## src/rtl/sensor_sampler.sv

```systemverilog
// Multi-bit sensor front end: two-flop synchronizer, per-bit debounce counters,
// and a registered debounced word with an update strobe and running update count.
module sensor_sampler #(
    parameter int WIDTH     = 4,
    parameter int DB_CYCLES = 4
) (
    input  logic             clk,
    input  logic             rst_n,
    input  logic [WIDTH-1:0] sensor_raw,
    input  logic             enable,
    output logic [WIDTH-1:0] xin_out,
    output logic             xin_valid,
    output logic [7:0]       change_count
);

    localparam int            CW       = (DB_CYCLES > 1) ? $clog2(DB_CYCLES) : 1;
    localparam logic [CW-1:0] CNT_LAST = CW'(DB_CYCLES - 1);

    logic [WIDTH-1:0] sync1;
    logic [WIDTH-1:0] sync2;
    logic [CW-1:0]    cnt [WIDTH];
    logic [WIDTH-1:0] differ;
    logic [WIDTH-1:0] accept;
    logic             any_accept;

    // NOTE: sequential state uses non-blocking assignments so every flop samples
    // pre-edge values; sync2 must see the old sync1, not the one just written.
    always_ff @(posedge clk or negedge rst_n) begin
        if (!rst_n) begin
            sync1 <= '0;
            sync2 <= '0;
        end else begin
            sync1 <= sensor_raw;
            sync2 <= sync1;
        end
    end

    // NOTE: every variable gets a default before any conditional write, so no
    // latch is inferred for bits the loop might otherwise leave unassigned.
    always_comb begin
        differ = sync2 ^ xin_out;
        accept = '0;
        for (int i = 0; i < WIDTH; i++) begin
            accept[i] = enable && differ[i] && (cnt[i] == CNT_LAST);
        end
    end

    assign any_accept = |accept;

    // NOTE: cnt is an array of per-bit flops, not a RAM; it must be reset because
    // a stale partial count would shorten the next debounce window.
    always_ff @(posedge clk or negedge rst_n) begin
        if (!rst_n) begin
            for (int i = 0; i < WIDTH; i++) begin
                cnt[i] <= '0;
            end
        end else begin
            for (int i = 0; i < WIDTH; i++) begin
                if (!enable || !differ[i] || accept[i]) begin
                    cnt[i] <= '0;
                end else begin
                    cnt[i] <= cnt[i] + CW'(1);
                end
            end
        end
    end

    // Accepted bits take their synchronized value; all others hold.
    always_ff @(posedge clk or negedge rst_n) begin
        if (!rst_n) begin
            xin_out      <= '0;
            xin_valid    <= 1'b0;
            change_count <= 8'd0;
        end else begin
            xin_out   <= (xin_out & ~accept) | (sync2 & accept);
            xin_valid <= any_accept;
            if (any_accept) begin
                change_count <= change_count + 8'd1;
            end
        end
    end

endmodule

```

## config.mk

```make
export PLATFORM = ihp-sg13g2
export DESIGN_NAME = sensor_sampler
export DESIGN_NICKNAME = d
export VERILOG_FILES = /design/src/rtl/sensor_sampler.sv
export SDC_FILE = /design/constraint.sdc
export NUM_CORES = 1
export LEC_CHECK = 0
export BUFFER_PORTS_ARGS = -buffer_cell sg13g2_buf_2
export CORE_MARGIN = 17
export CORE_UTILIZATION = 54
export CTS_CLUSTER_DIAMETER = 60
export DETAILED_ROUTE_END_ITERATION = 10
export PLACE_DENSITY_LB_ADDON = 0.05
export RECOVER_POWER = 25
export SLEW_MARGIN = 5
export SYNTH_ARGS = -nofsm -noshare
export SYNTH_HDL_FRONTEND = slang
export SYNTH_SLANG_ARGS = --single-unit
```

## constraint.sdc

```tcl
create_clock -name clk -period 1.1 [get_ports clk]
set_clock_uncertainty 0.1 [all_clocks]
set_input_delay 0.165 -clock clk [delete_from_list [all_inputs] [get_ports clk]]
set_output_delay 0.165 -clock clk [all_outputs]
set_load 0.02 [all_outputs]
```

## ihp-sg13g2_excerpts/config.mk

```make
# Some lines of ihp-sg13g2/config.mk
# The design's config.mk overrides what is set with ?=.
export DONT_USE_CELLS += \
sg13g2_lgcp_1 \
sg13g2_sighold \
sg13g2_slgcp_1 \
sg13g2_dfrbp_2
export IO_PLACER_V ?= Metal2
export IO_PLACER_H ?= Metal3
export MIN_ROUTING_LAYER    ?= Metal2
export MAX_ROUTING_LAYER    ?= Metal5
```

## ihp-sg13g2_excerpts/tech.lef

```lef
# Some lines of ihp-sg13g2/lef/sg13g2_tech.lef
LAYER Metal1
  TYPE ROUTING ;
  DIRECTION HORIZONTAL ;
  PITCH 0.42 ;
  WIDTH 0.16 ;
END Metal1
LAYER Metal2
  TYPE ROUTING ;
  DIRECTION VERTICAL ;
  PITCH 0.48 ;
  WIDTH 0.20 ;
END Metal2
LAYER Metal3
  TYPE ROUTING ;
  DIRECTION HORIZONTAL ;
  PITCH 0.42 ;
  WIDTH 0.20 ;
END Metal3
LAYER Metal4
  TYPE ROUTING ;
  DIRECTION VERTICAL ;
  PITCH 0.48 ;
  WIDTH 0.20 ;
END Metal4
LAYER Metal5
  TYPE ROUTING ;
  DIRECTION HORIZONTAL ;
  PITCH 0.42 ;
  WIDTH 0.20 ;
END Metal5
# Some lines of ihp-sg13g2/lef/sg13g2_stdcell.lef
SITE CoreSite
  CLASS CORE ;
  SIZE 0.48 BY 3.78 ;
END CoreSite
```

## ihp-sg13g2_excerpts/setRC.tcl

```tcl
# Some lines of ihp-sg13g2/setRC.tcl
# Resistance in kohm and capacitance in pF, per um of wire. Final timing uses extracted values instead.
set_layer_rc -layer Metal2 -resistance 2.53519E-03 -capacitance 1.69121E-04
set_layer_rc -layer Metal3 -resistance 1.54329E-03 -capacitance 1.82832E-04
set_layer_rc -layer Metal4 -resistance 6.31424E-04 -capacitance 1.66454E-04
set_layer_rc -layer Metal5 -resistance 6.84051E-04 -capacitance 8.57431E-05
set_wire_rc -signal -resistance 2.07259E-03 -capacitance 1.73072E-04
set_wire_rc -clock -resistance 2.48603E-03 -capacitance 1.44812E-04
```

## ihp-sg13g2_excerpts/cells.lib

```liberty
/* Excerpt of the cell library that the flow read, with its values unchanged. It holds, for a
   selection of cell families, the type with the most instances after synthesis (run 1). Some cells
   of the worst setup path after layout (run 1) are included. Some of that path's arcs have their
   delay table, with only the index points near the path's slews and loads. Where several tables fit
   an arc's edges, the slowest sets its delay; tables that set no delay on this path are left out.
   Everything else is left out. */
/* ihp-sg13g2/lib/sg13g2_stdcell_typ_1p20V_25C.lib */
library (sg13g2_stdcell_typ_1p20V_25C) {
  delay_model : table_lookup;
  capacitive_load_unit (1,pf);
  leakage_power_unit : "1pW";
  time_unit : "1ns";
  voltage_unit : "1V";
  nom_temperature : 25;
  nom_voltage : 1.2;
  operating_conditions (sg13g2_stdcell_typ_1p20V_25C) {
    process : 1;
    temperature : 25;
    voltage : 1.2;
  }
  lu_table_template (TIMING_DELAY_7x7ds1) {
    variable_1 : input_net_transition;
    variable_2 : total_output_net_capacitance;
  }
  cell (sg13g2_a21oi_2) {
    area : 14.5152;
    cell_leakage_power : 228.946;
    pin (Y) {
      direction : "output";
      function : "!((A1*A2)+B1)";
    }
    pin (A1) {
      direction : "input";
      capacitance : 0.00581304;
    }
    pin (A2) {
      direction : "input";
      capacitance : 0.00608028;
    }
    pin (B1) {
      direction : "input";
      capacitance : 0.00564011;
    }
  }
  cell (sg13g2_a22oi_1) {
    area : 10.8486;
    pin (Y) {
      direction : "output";
      function : "!((A1*A2)+(B1*B2))";
      timing () {
        related_pin : "A2";
        timing_sense : negative_unate;
        timing_type : combinational;
        when : "(A1 * B1)";
        cell_fall (TIMING_DELAY_7x7ds1) {
          index_1 ("0.0186, 0.0966, 0.174");
          index_2 ("0.001, 0.0234");
          values ( \
            "0.0483823, 0.143352", \
            "0.0785711, 0.180684", \
            "0.0991092, 0.213344" \
          );
        }
      }
    }
    pin (A1) {
      direction : "input";
      capacitance : 0.00310361;
    }
    pin (A2) {
      direction : "input";
      capacitance : 0.00309569;
    }
    pin (B1) {
      direction : "input";
      capacitance : 0.00303787;
    }
    pin (B2) {
      direction : "input";
      capacitance : 0.00301539;
    }
  }
  cell (sg13g2_and3_1) {
    area : 12.7008;
    pin (X) {
      direction : "output";
      function : "(A*B*C)";
      timing () {
        related_pin : "C";
        timing_sense : positive_unate;
        timing_type : combinational;
        cell_rise (TIMING_DELAY_7x7ds1) {
          index_1 ("0.0186, 0.0966");
          index_2 ("0.001, 0.0234, 0.039");
          values ( \
            "0.102966, 0.178324, 0.22243", \
            "0.132, 0.208011, 0.252019" \
          );
        }
      }
    }
    pin (A) {
      direction : "input";
      capacitance : 0.00253572;
    }
    pin (B) {
      direction : "input";
      capacitance : 0.00251441;
    }
    pin (C) {
      direction : "input";
      capacitance : 0.00252248;
    }
  }
  cell (sg13g2_buf_8) {
    area : 23.5872;
    pin (X) {
      direction : "output";
      function : "A";
      timing () {
        related_pin : "A";
        timing_sense : positive_unate;
        timing_type : combinational;
        cell_fall (TIMING_DELAY_7x7ds1) {
          index_1 ("0.0186, 0.0966, 0.174");
          index_2 ("0.001, 0.1872");
          values ( \
            "0.0630408, 0.128584", \
            "0.100198, 0.166951", \
            "0.124937, 0.193854" \
          );
        }
      }
    }
    pin (A) {
      direction : "input";
      capacitance : 0.00856578;
    }
  }
  cell (sg13g2_dfrbpq_1) {
    area : 48.9888;
    cell_leakage_power : 510.516;
    pin (Q) {
      direction : "output";
      function : "IQ";
      timing () {
        related_pin : "CLK";
        timing_sense : non_unate;
        timing_type : rising_edge;
        cell_rise (TIMING_DELAY_7x7ds1) {
          index_1 ("0.0186, 0.0966");
          index_2 ("0.001, 0.0234");
          values ( \
            "0.156312, 0.221556", \
            "0.193883, 0.259702" \
          );
        }
      }
    }
    pin (CLK) {
      direction : "input";
      capacitance : 0.00276968;
    }
    pin (D) {
      direction : "input";
      capacitance : 0.00141962;
    }
    pin (RESET_B) {
      direction : "input";
      capacitance : 0.00508666;
    }
    ff (IQ,IQN) {
      clear : "RESET_B'";
      clocked_on : "CLK";
      next_state : "D";
    }
  }
  cell (sg13g2_nor2_1) {
    area : 7.2576;
    cell_leakage_power : 82.9235;
    pin (Y) {
      direction : "output";
      function : "!(A+B)";
    }
    pin (A) {
      direction : "input";
      capacitance : 0.00304068;
    }
    pin (B) {
      direction : "input";
      capacitance : 0.00291906;
    }
  }
  cell (sg13g2_xor2_1) {
    area : 14.5152;
    cell_leakage_power : 184.817;
    pin (X) {
      direction : "output";
      function : "(A^B)";
      timing () {
        related_pin : "B";
        timing_sense : positive_unate;
        timing_type : combinational;
        when : "!A";
        cell_rise (TIMING_DELAY_7x7ds1) {
          index_1 ("0.0186, 0.0966");
          index_2 ("0.001, 0.0234, 0.039");
          values ( \
            "0.0748588, 0.203347, 0.292217", \
            "0.106176, 0.236836, 0.326459" \
          );
        }
      }
    }
    pin (A) {
      direction : "input";
      capacitance : 0.00574527;
    }
    pin (B) {
      direction : "input";
      capacitance : 0.00513561;
    }
  }
}
```

Use of the excerpt's cells after synthesis (run 1)

Cells by type:

| library cell                  | count | total area (um^2) |
|---|---|---|
| dfrbpq_1                      | 29    | 1420.7 |
| xor2_1                        | 11    | 159.7 |
| nor2_1                        | 8     | 58.1 |
| a21oi_2                       | 7     | 101.6 |
| and3_1                        | 5     | 63.5 |
| a22oi_1                       | 2     | 21.7 |
| types not in the excerpt (10) | 24    | 283.0 |
| all cells                     | 86    | 2108.3 |

Worst setup path after layout (run 1), arc by arc

Loads are pin plus wire capacitance. Wire resistance can move a delay away from a plain table lookup.

Path kind: reg-to-reg
Launch clock arrival: 0.2190 ns

Arc by arc:

| library cell | timing arc | edge in and out | input wire delay (ns) | slew at the input (ns) | load capacitance (pF) | cell delay (ns) | output arrival (ns) |
|---|---|---|---|---|---|---|---|
| dfrbpq_1     | CLK -> Q   | rise -> rise    | 0.0000                | 0.0468                 | 0.0158                | 0.2131          | 0.4321 |
| and3_1       | C -> X     | rise -> rise    | 0.0002                | 0.0725                 | 0.0123                | 0.1613          | 0.5936 |
| a22oi_1      | A2 -> Y    | rise -> fall    | 0.0001                | 0.0664                 | 0.0115                | 0.1134          | 0.7070 |
| buf_8        | A -> X     | fall -> fall    | 0.0002                | 0.1000                 | 0.0597                | 0.1215          | 0.8287 |
| a21oi_2      | A1 -> Y    | fall -> rise    | 0.0018                | 0.0390                 | 0.0104                | 0.0775          | 0.9080 |
| xor2_1       | B -> X     | rise -> rise    | 0.0002                | 0.0858                 | 0.0040                | 0.1195          | 1.0276 |

Arrival: 1.0277 ns
Required time: 1.0993 ns
Slack: 0.0716 ns

==> metrics.txt, run 1 <==
dominant combinational cell family by area after synthesis=XOR/XNOR gates; core box area=3740 um2; NumNets Final=132; total count of max-transition violations in the final report=0; total Metal4 wirelength after detailed routing=23 um; starting density of the core=0.563; most used cells in the layout excluding fill and tap cells=29 x sg13g2_dfrbpq_1, 27 x sg13g2_buf_2, 11 x sg13g2_xor2_1; final setup violating endpoints=0; Avg Inst Size Synth=24.5 um2; total clock buffers created by CTS=9; CP endpoint kind=flip-flop; io pins=20; Routability Congestion=0.490; via count of the first global-routing pass=801; slowest library cell on the worst path=sg13g2_dfrbpq_1; number of hold violations in the final report=0; sequential area share after synthesis=0.674; nature of the critical path startpoint=flip-flop; count of distinct cell types in the synthesized netlist=16; die boundary width=96.5 um; aggregate negative setup slack=0 ns; Routed Metal2 length=1530 um; Via density=5.70; sum of Metal3 wire segment lengths after detailed routing=1270 um; max-fanout violation count=0; Slew Limit Headroom=0.913; peak ir drop on the vdd network=4.05 mV; total congestion overflow=0; first-pass iteration count of the detailed router=4; setup repair after global routing missed its margin=false; critical-path maximum fanout=8; maximum buffer depth of the clock tree=2; Synth Register Bits=29; top sig layer=Metal4; largest net degree at the start of global routing=9; half-perimeter wire length of the detailed placement result=2080 um; IO buf count=19; post-synth top area share=0.674; most common cell after layout, fill and taps aside=sg13g2_dfrbpq_1; slew at the pin closest to its max-slew limit=0.219 ns; xor and xnor area share after synthesis=0.110; count of clock tree sinks=29; highest attainable clock frequency=972 MHz; Synthesis Warnings=1; most area-hungry cell type in the Yosys netlist=sg13g2_dfrbpq_1; power density over the cells=926 nW/um2; nets in the synthesized netlist=93; tapcell count=0; WHS Path Cells=3; basic-gate share of the synthesized area counting and, or, nand and nor cells=0.106; status=finished, final reports clean; crit path DAT=1.03 ns; Tightest Hold Check Type=input pin to flip-flop; compound-cell area share of the yosys netlist=0.0585; Pleak=0.0938 uW; largest stage delay on the critical path=0.21 ns; maximum level of the CTS H-tree=3; synthesis-to-layout area growth=18.4%; multiplexer area fraction after synthesis=0.0353; die height=96.5 um; number of cells produced by synthesis=86; antenna violations before repair=0; proportion of layout cells with a drive suffix above 1=0.310; Max Cap Violations=0; required time of the worst setup path=1.10 ns; final period utilization=0.935; Clock Tree Root=sg13g2_buf_2; count of cells along the worst register-to-register path=5; overall power=2310 uW; worst path cell trace=and3_1, a22oi_1, buf_8, a21oi_2, xor2_1; detailed router's first-iteration violation count=34; number of core rows=16; TritonCTS clock tree=done; leading post-synthesis cells by cell area=sg13g2_dfrbpq_1 67%, sg13g2_xor2_1 7.6%, sg13g2_a21oi_2 4.8%, sg13g2_xnor2_1 3.4%, sg13g2_and3_1 3.0%; clock transition at the registers of the reported paths=0.05 ns; Routed Wire Length=2820 um; via total after detailed routing=718; detailed-route DRC error count=0; area of the die=9310 um2; final critical path time including I/O delays and setup=1.03 ns; global-route wire length before repair=4710 um; source-to-sink clock delay at the later pin of the worst-skew pair=0.22 ns; mapped cell area=2110 um2; classification of the worst setup path=flip-flop to flip-flop; final routed wire length divided by cell count=22.4 um; number of fill cells in the layout=174; Post-DRT Antenna Nets=0; diode insertion count for antenna repair=0; GR Util All Layers=0.0510
-- critical path: cells and delay by family, from the launching register on --
kind / cells / cell delay [ns]
DFF: 1 / 0.21
and+or+nand+nor: 1 / 0.16
xor gates and xnor gates: 1 / 0.12
buffers and inverters: 1 / 0.12
AOI/OAI and AO/OA: 2 / 0.19
-- power breakdown --
part	internal (uW)	switching, uW	total, uW
clock	168	229	397
combinational	124	133	257
sequential	1580	77.6	1660
total	1870	439	2310
-- worst paths after layout --
check                                        start                          end  slack (ns)
min in group asynchronous                    rst_n  change_count[5]$_DFFE_PN0P_        0.12
worst max-delay path              cnt[2]$_DFF_PN0_  change_count[7]$_DFFE_PN0P_        0.07
max in group asynchronous                    rst_n             cnt[7]$_DFF_PN0_        0.49
worst max register to register    cnt[2]$_DFF_PN0_  change_count[7]$_DFFE_PN0P_        0.07
worst min register to register  sync1[3]$_DFF_PN0_           sync2[3]$_DFF_PN0_        0.10
worst min-delay path                        enable             cnt[6]$_DFF_PN0_        0.05
-- repair_timing --
action,in CTS,in global routing
setup buffers,0,1
resized for setup,0,1
hold buffers,4,0
setup endpoints to repair,0,5
hold endpoints to repair,4,0
-- Yosys cell counts --
library cell	count
sg13g2_and2_1	1
sg13g2_nand2_2	1
sg13g2_xor2_1	11
sg13g2_nand4_1	1
sg13g2_xnor2_1	5
sg13g2_and3_1	5
sg13g2_a21oi_2	7
sg13g2_nand2_1	6
sg13g2_dfrbpq_1	29
sg13g2_inv_1	1
sg13g2_mux2_1	3
sg13g2_buf_4	2
sg13g2_mux2_2	1
sg13g2_nor2_1	8
sg13g2_nand3_1	3
sg13g2_a22oi_1	2
-- flip-flops by register name, indices dropped and copies added, names as in the netlist --
| register | flops |
|---|---|
| change_count | 8 |
| cnt | 8 |
| sync1 | 4 |
| sync2 | 4 |
| xin_out | 4 |
| xin_valid | 1 |
-- area by class of cell --
type	instances	area [um2]	share of cell area
Sequential cell	29	1420	0.569
Multi-Input combinational cell	54	653	0.262
Timing Repair Buffer	30	319	0.128
Clock buffer	9	81.6	0.0327
Clock inverter	3	16.3	0.00654
Inverter	1	5.44	0.00218
-- metal layers --
layer,GRT usage,up-vias
Metal5,0,-
Metal4,0,0
Metal3,0.0820,6
Metal2,0.128,323
Metal1,-,389
-- cell families after synthesis --
logic type,after synthesis
XOR/XNOR,16
multiplexers,4
buffers and inverters,3
flip-flops,29
AND/OR/NAND/NOR,25
AO/OA/AOI/OAI,9
-- through the flow --
stage	std cells	worst slack [ns]	cell area, um2	hold slack, ns	util
3_5_place_dp	109	0.0374	2330	0.0865	0.622
5_1_grt	126	0.0000994	2500	0.0345	0.667
4_1_cts	125	0.0714	2490	0.0374	0.666
3_3_place_gp	109	0.0496	2330	0.0841	0.622
2_1_floorplan	86	0.132	2110	0.0836	-
6_report	126	0.0717	2500	0.0538	0.667
Note: power is estimated with default switching activity, not from simulation.
==> inputs of run 2 (changes only) <==
--- a/config.mk
+++ b/config.mk
@@ -7,7 +7,7 @@
 export LEC_CHECK = 0
 export BUFFER_PORTS_ARGS = -buffer_cell sg13g2_buf_2
 export CORE_MARGIN = 17
-export CORE_UTILIZATION = 54
+export CORE_UTILIZATION = 49
 export CTS_CLUSTER_DIAMETER = 60
 export DETAILED_ROUTE_END_ITERATION = 10
 export PLACE_DENSITY_LB_ADDON = 0.05
==> constraint.sdc (replaced) <==
create_clock -name clk -period 0.8 [get_ports clk]
set_clock_uncertainty 0.1 [all_clocks]
set_input_delay 0.12 -clock clk [delete_from_list [all_inputs] [get_ports clk]]
set_output_delay 0.12 -clock clk [all_outputs]
set_load 0.02 [all_outputs]
==> run 2 against run 1 <==
- the flow now finishes with violations (negative setup slack)
- first-iteration DRC count grew 8.8%
- routed wire length grew 32%
- global-route usage up 0.37 points
- die area up 6.6%
- core utilization rose by 15 points
- register-to-register slack worse by 0.30 ns
- cell count is 33% higher
- worst setup slack lost 0.30 ns
==> metrics.txt, run 2 (synthesized netlist as in run 1, its figures left out) <==
status=complete, but fails checks; violations in the final reports=negative setup slack; Post-DRT Antenna Nets=0; source-to-sink clock delay at the later pin of the worst-skew pair=0.22 ns; critical path's top delay family=XOR/XNOR gates; detailed-route DRC error count=0; CP endpoint kind=flip-flop; power density over the cells=1170 nW/um2; total congestion overflow=0; slew at the pin closest to its max-slew limit=0.253 ns; TritonCTS clock tree=done; slowest library cell on the worst path=sg13g2_dfrbpq_2; Routed Wire Length=3730 um; antenna violations before repair=0; count of clock tree sinks=29; total count of max-transition violations in the final report=0; required time of the worst setup path=0.80 ns; slack of the worst reg-to-reg path=-0.22 ns; number of core rows=16; die boundary width=99.6 um; largest net degree at the start of global routing=9; combined buffer and inverter count along the critical path=1; Critical Path Most Common Cell=sg13g2_xor2_1; launch point of the critical path=xin_out[3]$_DFF_PN0_; top sig layer=Metal4; non-filler cells in the finished layout=168; fraction of power consumed by combinational cells=0.231; final period utilization=1.28; maximum level of the CTS H-tree=3; diode insertion count for antenna repair=0; global-route wire length before repair=5520 um; crit path DAT=1.02 ns; total Metal4 wirelength after detailed routing=18 um; worst setup path end=change_count[2]$_DFFE_PN0P_; worst hold-check slack=0.0707 ns; Routability Congestion=0.455; capture instance of the worst register-to-register path=change_count[2]$_DFFE_PN0P_; starting density of the core=0.534; largest registers ranked by flip-flop count=change_count (8), cnt (8); Pleak=0.0796 uW; max-fanout violation count=0; Max Cap Violations=0; proportion of layout cells with a drive suffix above 1=0.446; clock transition at the registers of the reported paths=0.05 ns; worst slack, placed=-0.188 ns; instance count after placement with tap cells included=137; depth of the critical timing path with buffers and inverters included=5; maximum buffer depth of the clock tree=2; final setup violating endpoints=15; switching share of total power=0.201; largest stage delay on the critical path=0.21 ns; peak ir drop on the vdd network=11.0 mV; overall power=3760 uW; final critical path time including I/O delays and setup=1.02 ns; io pins=20; highest attainable clock frequency=976 MHz; worst path cell trace=xor2_1, a22oi_1, buf_8, a21oi_2, xor2_1; net switching component of the power=756 uW; final routed wire length divided by cell count=22.2 um; Via density=5.04; area of the die=9920 um2; Clock Tree Root=sg13g2_buf_2; share of total power in the clock network=0.161; die height=99.6 um; classification of the worst setup path=flip-flop to flip-flop; startpoint of the worst-slack reg-to-reg timing path=xin_out[3]$_DFF_PN0_; core box area=3950 um2; via total after detailed routing=846; count of cells along the worst register-to-register path=5; minimum setup slack in the final design=-0.224 ns; via count of the first global-routing pass=910; Reg power frac=0.609; setup repair after global routing missed its margin=true; IO buf count=19; tapcell count=0; Tightest Hold Check Type=input pin to asynchronous set/reset pin; detailed router's first-iteration violation count=37; critical-path maximum fanout=8; half-perimeter wire length of the detailed placement result=2290 um; cell-internal power=3000 uW; total clock buffers created by CTS=9; number of hold violations in the final report=0; NumNets Final=172; first-pass iteration count of the detailed router=4; Slew Limit Headroom=0.899; nature of the critical path startpoint=flip-flop; most used cells in the layout excluding fill and tap cells=31 x sg13g2_buf_1, 23 x sg13g2_buf_2, 20 x sg13g2_buf_8; sum of Metal3 wire segment lengths after detailed routing=1360 um; most common cell after layout, fill and taps aside=sg13g2_buf_1; Routed Metal2 length=2350 um; GR Util All Layers=0.0547; synthesis-to-layout area growth=52.9%
[run 2: final cells by class]
cell class | count | area, um2
Sequential cell | 29 | 1450
Clock buffer | 11 | 96.2
Timing Repair Buffer | 70 | 982
Multi-Input combinational cell | 54 | 679
Inverter | 1 | 5.44
Clock inverter | 3 | 16.3
Fill cell | 144 | 724
[run 2: stage by stage]
stage | instance area (um2) | util | TNS, ns
2_1_floorplan | 2120 | - | -0.924
4_1_cts | 3110 | 0.787 | -1.66
6_report | 3220 | 0.817 | -1.90
3_3_place_gp | 2610 | 0.661 | -1.48
5_1_grt | 3220 | 0.817 | -2.87
3_5_place_dp | 2610 | 0.661 | -1.55
[run 2: how the worst min path moves through the flow]
stage | start | to | slack, ns
after floorplan | sensor_raw[0] | sync1[0]$_DFF_PN0_ | 0.05
after global placement | sync1[1]$_DFF_PN0_ | sync2[1]$_DFF_PN0_ | 0.08
after detailed placement | sync1[3]$_DFF_PN0_ | sync2[3]$_DFF_PN0_ | 0.08
after CTS | rst_n | change_count[4]$_DFFE_PN0P_ | 0.02
after global routing | rst_n | change_count[4]$_DFFE_PN0P_ | 0.05
final | rst_n | change_count[5]$_DFFE_PN0P_ | 0.07
[run 2: what timing repair did]
action / in CTS / in global routing
setup buffers: 6 / 13
endpoints found under the setup margin: 21 / 29
pin swaps: 3 / 15
resized for setup: 30 / 26
hold buffers: 5 / 0
endpoints found under the hold margin: 6 / 0
[run 2: per-layer routing]
metal | GRT usage | vias up
Metal5 | 0 | -
Metal4 | 0 | 0
Metal3 | 0.0738 | 6
Metal2 | 0.155 | 371
Metal1 | - | 469
[run 2: power groups by stage]
| stage | Sequential (uW) | Clock (uW) | Combinational [uW] |
|---|---|---|---|
| 3_5_place_dp | 2290 | 0 | 464 |
| 6_report | 2290 | 604 | 867 |
| 5_1_grt | 2300 | 680 | 921 |
| 4_1_cts | 2280 | 608 | 745 |
| 3_3_place_gp | 2290 | 0 | 451 |
| 2_1_floorplan | 2360 | 0 | 147 |
